## src/rtl/wb_regfile.sv

```systemverilog
// Write-back stage and 32-entry architectural register file for the MIPS pipeline.
// Two combinational read ports with same-cycle write-through, plus a registered commit trace and retire counter.
module wb_regfile #(
  parameter int DATA_WIDTH = 32,
  parameter int ADDR_WIDTH = 5,
  parameter int CNT_WIDTH  = 32
) (
  input  logic                  clk,
  input  logic                  rst,
  input  logic [1:0]            i_WB,
  input  logic [DATA_WIDTH-1:0] i_dataread,
  input  logic [DATA_WIDTH-1:0] i_alures,
  input  logic [ADDR_WIDTH-1:0] i_we,
  input  logic [ADDR_WIDTH-1:0] i_rs_addr,
  input  logic [ADDR_WIDTH-1:0] i_rt_addr,
  output logic [DATA_WIDTH-1:0] o_rs_data,
  output logic [DATA_WIDTH-1:0] o_rt_data,
  output logic [DATA_WIDTH-1:0] o_wb_data,
  output logic                  o_commit_vld,
  output logic [ADDR_WIDTH-1:0] o_commit_addr,
  output logic [DATA_WIDTH-1:0] o_commit_data,
  output logic [CNT_WIDTH-1:0]  o_retire_cnt
);

  localparam int NUM_REGS = 2**ADDR_WIDTH;

  logic [DATA_WIDTH-1:0] regs_q [NUM_REGS];
  logic [DATA_WIDTH-1:0] regs_d [NUM_REGS];
  logic                  commit_vld_q, commit_vld_d;
  logic [ADDR_WIDTH-1:0] commit_addr_q, commit_addr_d;
  logic [DATA_WIDTH-1:0] commit_data_q, commit_data_d;
  logic [CNT_WIDTH-1:0]  retire_cnt_q, retire_cnt_d;

  logic [DATA_WIDTH-1:0] wb_val;
  logic                  wr_en;

  // Write-back select and write enable; a write held during reset is never visible, not even via bypass.
  always_comb begin
    wb_val = i_WB[0] ? i_dataread : i_alures;
    wr_en  = rst && i_WB[1] && (i_we != {ADDR_WIDTH{1'b0}});
  end

  assign o_wb_data = wb_val;

  // Read ports: $0 is hardwired, then the in-flight write wins over the stored value.
  always_comb begin
    if (i_rs_addr == {ADDR_WIDTH{1'b0}}) begin
      o_rs_data = {DATA_WIDTH{1'b0}};
    end else if (wr_en && (i_rs_addr == i_we)) begin
      o_rs_data = wb_val;
    end else begin
      o_rs_data = regs_q[i_rs_addr];
    end
    if (i_rt_addr == {ADDR_WIDTH{1'b0}}) begin
      o_rt_data = {DATA_WIDTH{1'b0}};
    end else if (wr_en && (i_rt_addr == i_we)) begin
      o_rt_data = wb_val;
    end else begin
      o_rt_data = regs_q[i_rt_addr];
    end
  end

  // Next-state for register file, commit trace and retire counter.
  always_comb begin
    for (int i = 0; i < NUM_REGS; i++) begin
      regs_d[i] = regs_q[i];
    end
    commit_vld_d  = wr_en;
    commit_addr_d = commit_addr_q;
    commit_data_d = commit_data_q;
    retire_cnt_d  = retire_cnt_q;
    if (wr_en) begin
      regs_d[i_we]  = wb_val;
      commit_addr_d = i_we;
      commit_data_d = wb_val;
      retire_cnt_d  = retire_cnt_q + {{(CNT_WIDTH-1){1'b0}}, 1'b1};
    end else begin
      retire_cnt_d  = retire_cnt_q;
    end
  end

  // State registers with asynchronous active-low clear.
  always_ff @(posedge clk or negedge rst) begin
    if (!rst) begin
      for (int i = 0; i < NUM_REGS; i++) begin
        regs_q[i] <= {DATA_WIDTH{1'b0}};
      end
      commit_vld_q  <= 1'b0;
      commit_addr_q <= {ADDR_WIDTH{1'b0}};
      commit_data_q <= {DATA_WIDTH{1'b0}};
      retire_cnt_q  <= {CNT_WIDTH{1'b0}};
    end else begin
      for (int i = 0; i < NUM_REGS; i++) begin
        regs_q[i] <= regs_d[i];
      end
      commit_vld_q  <= commit_vld_d;
      commit_addr_q <= commit_addr_d;
      commit_data_q <= commit_data_d;
      retire_cnt_q  <= retire_cnt_d;
    end
  end

  assign o_commit_vld  = commit_vld_q;
  assign o_commit_addr = commit_addr_q;
  assign o_commit_data = commit_data_q;
  assign o_retire_cnt  = retire_cnt_q;

endmodule

```

## config.mk

```make
export PLATFORM = ihp-sg13g2
export DESIGN_NAME = wb_regfile
export DESIGN_NICKNAME = d
export VERILOG_FILES = /design/src/rtl/wb_regfile.sv
export SDC_FILE = /design/constraint.sdc
export NUM_CORES = 2
export LEC_CHECK = 0
export CAP_MARGIN = 5
export CELL_PAD_IN_SITES_DETAIL_PLACEMENT = 0
export CELL_PAD_IN_SITES_GLOBAL_PLACEMENT = 2
export CORE_MARGIN = 20
export CORE_UTILIZATION = 25
export DETAILED_ROUTE_END_ITERATION = 7
export DONT_BUFFER_PORTS = 1
export HOLD_SLACK_MARGIN = 0.05
export PLACE_DENSITY_LB_ADDON = 0.1
export SYNTH_ARGS = -nofsm -noshare
export SYNTH_HDL_FRONTEND = slang
export SYNTH_SLANG_ARGS = --single-unit
```

## constraint.sdc

```tcl
create_clock -name clk -period 2.9 [get_ports clk]
set_clock_uncertainty 0.05 [all_clocks]
set_input_delay 0.145 -clock clk [delete_from_list [all_inputs] [get_ports clk]]
set_output_delay 0.145 -clock clk [all_outputs]
set_load 0.02 [all_outputs]
```

==> metrics <==
Leak=19,340 nW; Core ar.=416,700 sq um; Tap Count=0; Inst Count DP=5,898; drt wl/cell=around 61 um; CTS buffer count=182; Max-Cap Viols=0; Initial Util=25.26%; WL Metal3=195.0 mm; CTS H-tree lvls=5; Switching Fraction=21.14%; # DRC=0; count of buffer and inverter cells on the critical path=7; Netlist cell types=35; Fin Hold WS=101.5 ps; gr ovfl total=0; largest family of logic cells by synthesized area=multiplexers; part of the power in combinational logic=13.0%; CP top delay family=buffers and inverters; Crit-path slowest cell=dlygate4sd3_1; gate count after technology mapping=5,397; violated checks=fanout limit; Crit Path Class=in -> out; antenna violations before repair=14; I/O pin count=roughly 250; Critical Path RT=2710 ps; Tcrit/Tclk final=95.24%; uppermost layer routed=Metal5; Setup TNS=0 ps; Final #Nets=6,224; register share of total power=54.5%; Setup-failing EPs final=0; cell repeated most along the worst path=buf_2; crit path cell chain=dlygate4sd3_1 -> buf_2 -> or3_1 -> o21ai_1 -> nor3_1 -> buf_2 -> buf_2 -> nor4_1 -> buf_4 -> a21oi_1 -> buf_2 -> buf_4; Max-slew headroom=63.46%; Synth top area share=49.43%; endpoint class of the critical path=output port; total internal power=35.43 mW; largest net degree at the start of global routing=270; die area=474,500 sq um; RD Place Congestion=around 0.48; max-fanout violation count=8; post-synthesis xor/xnor area fraction=0.5793%; first-pass GRT wire length=505.0 mm; Yosys reg bits=1,062; outcome=finished, violations left; top-count cell post-synth=dfrbpq_1; Via Count=45,750; VDD IR-drop max=4.783 mV; Final Max Slew Viols=0; area leader, netlist=dfrbpq_1; vias in the first global route=between 40,000 and 50,000; sequential cell area fraction in the yosys report=49.43%; DR iter-0 viols=2,205; Simple-Gate Fraction of Synth Area=11.48%; worst skew pair latency=450 ps; remaining antenna violation count after routing=0; Max Clk Rate=362.0 MHz; crit path DAT=2570 ps; post-DP HPWL=277.9 mm; Crit path largest cell delay=430 ps; Post-Syn Nets=5,480; Root Buffer=buf_16; DRT Metal2 WL=about 180 mm; Synth Flop Type=dfrbpq_1; Final Hold Fails=0; CTS tree=done; clock network fraction of total power=32.6%; top cells by count, synth=dfrbpq_1 (1,062), nor2_1 (876), a21oi_1 (861), mux4_1 (421), o21ai_1 (390); Total Routing Usage GR=10.08%; clk buf depth=4; synth warn=1; PwrDens=378.8 nW/um^2; Synth area leaders=dfrbpq_1 (49%), mux4_1 (15%), a21oi_1 (7.4%); TritonRoute pass-1 iters=5; non-filler cells, final=between 6,000 and 7,000; Layout area overhead=12.76%; row count=170; drt total wl=384.5 mm; FF+latch area=approximately 52,000 sq um; vias per cell=between 7 and 8; crit start category=input pin; PortBufs=0; Worst Path Max Fanout=8; # fillers=27,560; clk slew on worst S/H paths=30 ps; Compound-Gate Fraction of Synth Area=a little over an eighth; multi-input logic area=45,570 sq um; Worst-Margin Slew=916.2 ps; Post-Synthesis Cell Area=between 100,000 and 150,000 sq um; # clock sinks=1,062; Die Span X=slightly below 700 um; Final min period=2762 ps; Syn Area/Cell=around 20 sq um; multiplexer share of the synthesized area=17.91%; sw power=9.501 mW; Hold WC Path Type=in -> reg; Die Span Y=688.8 um; share of cells above drive strength 1=9.634%; Metal4 WL=6.901 mm
## worst paths after layout
path                            startpoint                to  slack (ps)  cells after the start
max                                i_we[4]     o_rt_data[25]         140                     12
min                                i_WB[0]        regs_q[80]         100                      3
max reg2reg                o_retire_cnt[0]  o_retire_cnt[23]         960                      6
min reg2reg                    regs_q[924]       regs_q[924]         240                      2
max in group asynchronous              rst       regs_q[839]         390                      9
min in group asynchronous              rst       regs_q[976]         340                      3
## final cells by class
type / count / area share (%)
multi-input combinational: 3641 / 38.40
timing repair buffer: 1185 / 9.792
clock buffer: 187 / 7.147
antenna: 109 / 0.4999
inverter: 69 / 0.3226
clock inverter: 1 / 0.006115
sequential: 1062 / 43.84
## placed cells by master (no fill, tap or decap), types with 109 or more instances in the layout
master,Yosys,layout
buf_1,154,764
dfrbpq_1,1062,1062
a22oi_1,148,148
a21oi_1,861,857
mux2_1,155,152
mux4_1,421,421
nor2_1,876,875
buf_2,233,190
antennanp,0,109
nand2_1,383,382
o21ai_1,390,390
buf_16,0,195
## through the flow
step / utilization, % / worst slack, ps / power (mW) / instance area [sq um]
3_3_place_gp: 26.02 / -613.8 / 30.47 / 108400
6_report: 28.48 / 137.9 / 44.95 / 118700
2_1_floorplan: - / 1389 / 27.98 / 105300
3_5_place_dp: 26.02 / -616.2 / 30.48 / 108400
5_1_grt: 28.35 / -10.97 / 46.51 / 118100
4_1_cts: 28.28 / -120.5 / 45.16 / 117900
## registers in the layout (all words and copies together) (netlist names)
register	count
o_commit_data	32
regs_q	992
o_commit_addr	5
o_retire_cnt	32
o_commit_vld	1
## logic make-up after synthesis
| group | Yosys count |
|---|---|
| muxes | 576 |
| buffers and inverters | 694 |
| xor gates and xnor gates | 42 |
| AOI/OAI and AO/OA | 1469 |
| DFF | 1062 |
| and+or+nand+nor | 1554 |
## timing repair
action / CTS / global route
endpoints found under the hold margin: 150 / 0
setup buffers: 10 / 2
endpoints found under the setup margin: 26 / 60
hold buffers: 40 / 0
gates cloned: 0 / 3
pin swaps: 19 / 5
resized for setup: 28 / 13
## layer usage
layer / up-vias / GRT usage [%]
Metal2: 22920 / 21.72
Metal3: 578 / 18.63
Metal1: 22250 / -
Metal4: 10 / 0.1656
Metal5: - / 0
## power groups by stage
stage | clock (mW) | sequential, mW | combinational [mW]
2_1_floorplan | 0 | 24.1 | 3.86
3_3_place_gp | 0 | 24.6 | 5.84
3_5_place_dp | 0 | 24.6 | 5.87
4_1_cts | 14.7 | 24.5 | 5.98
5_1_grt | 15.3 | 24.7 | 6.50
6_report | 14.6 | 24.5 | 5.83
## worst register-to-register path, stage delays in order, from the launching register on
cell,delay (ps)
dfrbpq_1,290
nand3_1,110
a21oi_1,280
nand4_1,440
nor3_2,340
nand4_1,190
xnor2_1,120
(Power assumes the default switching activity.)
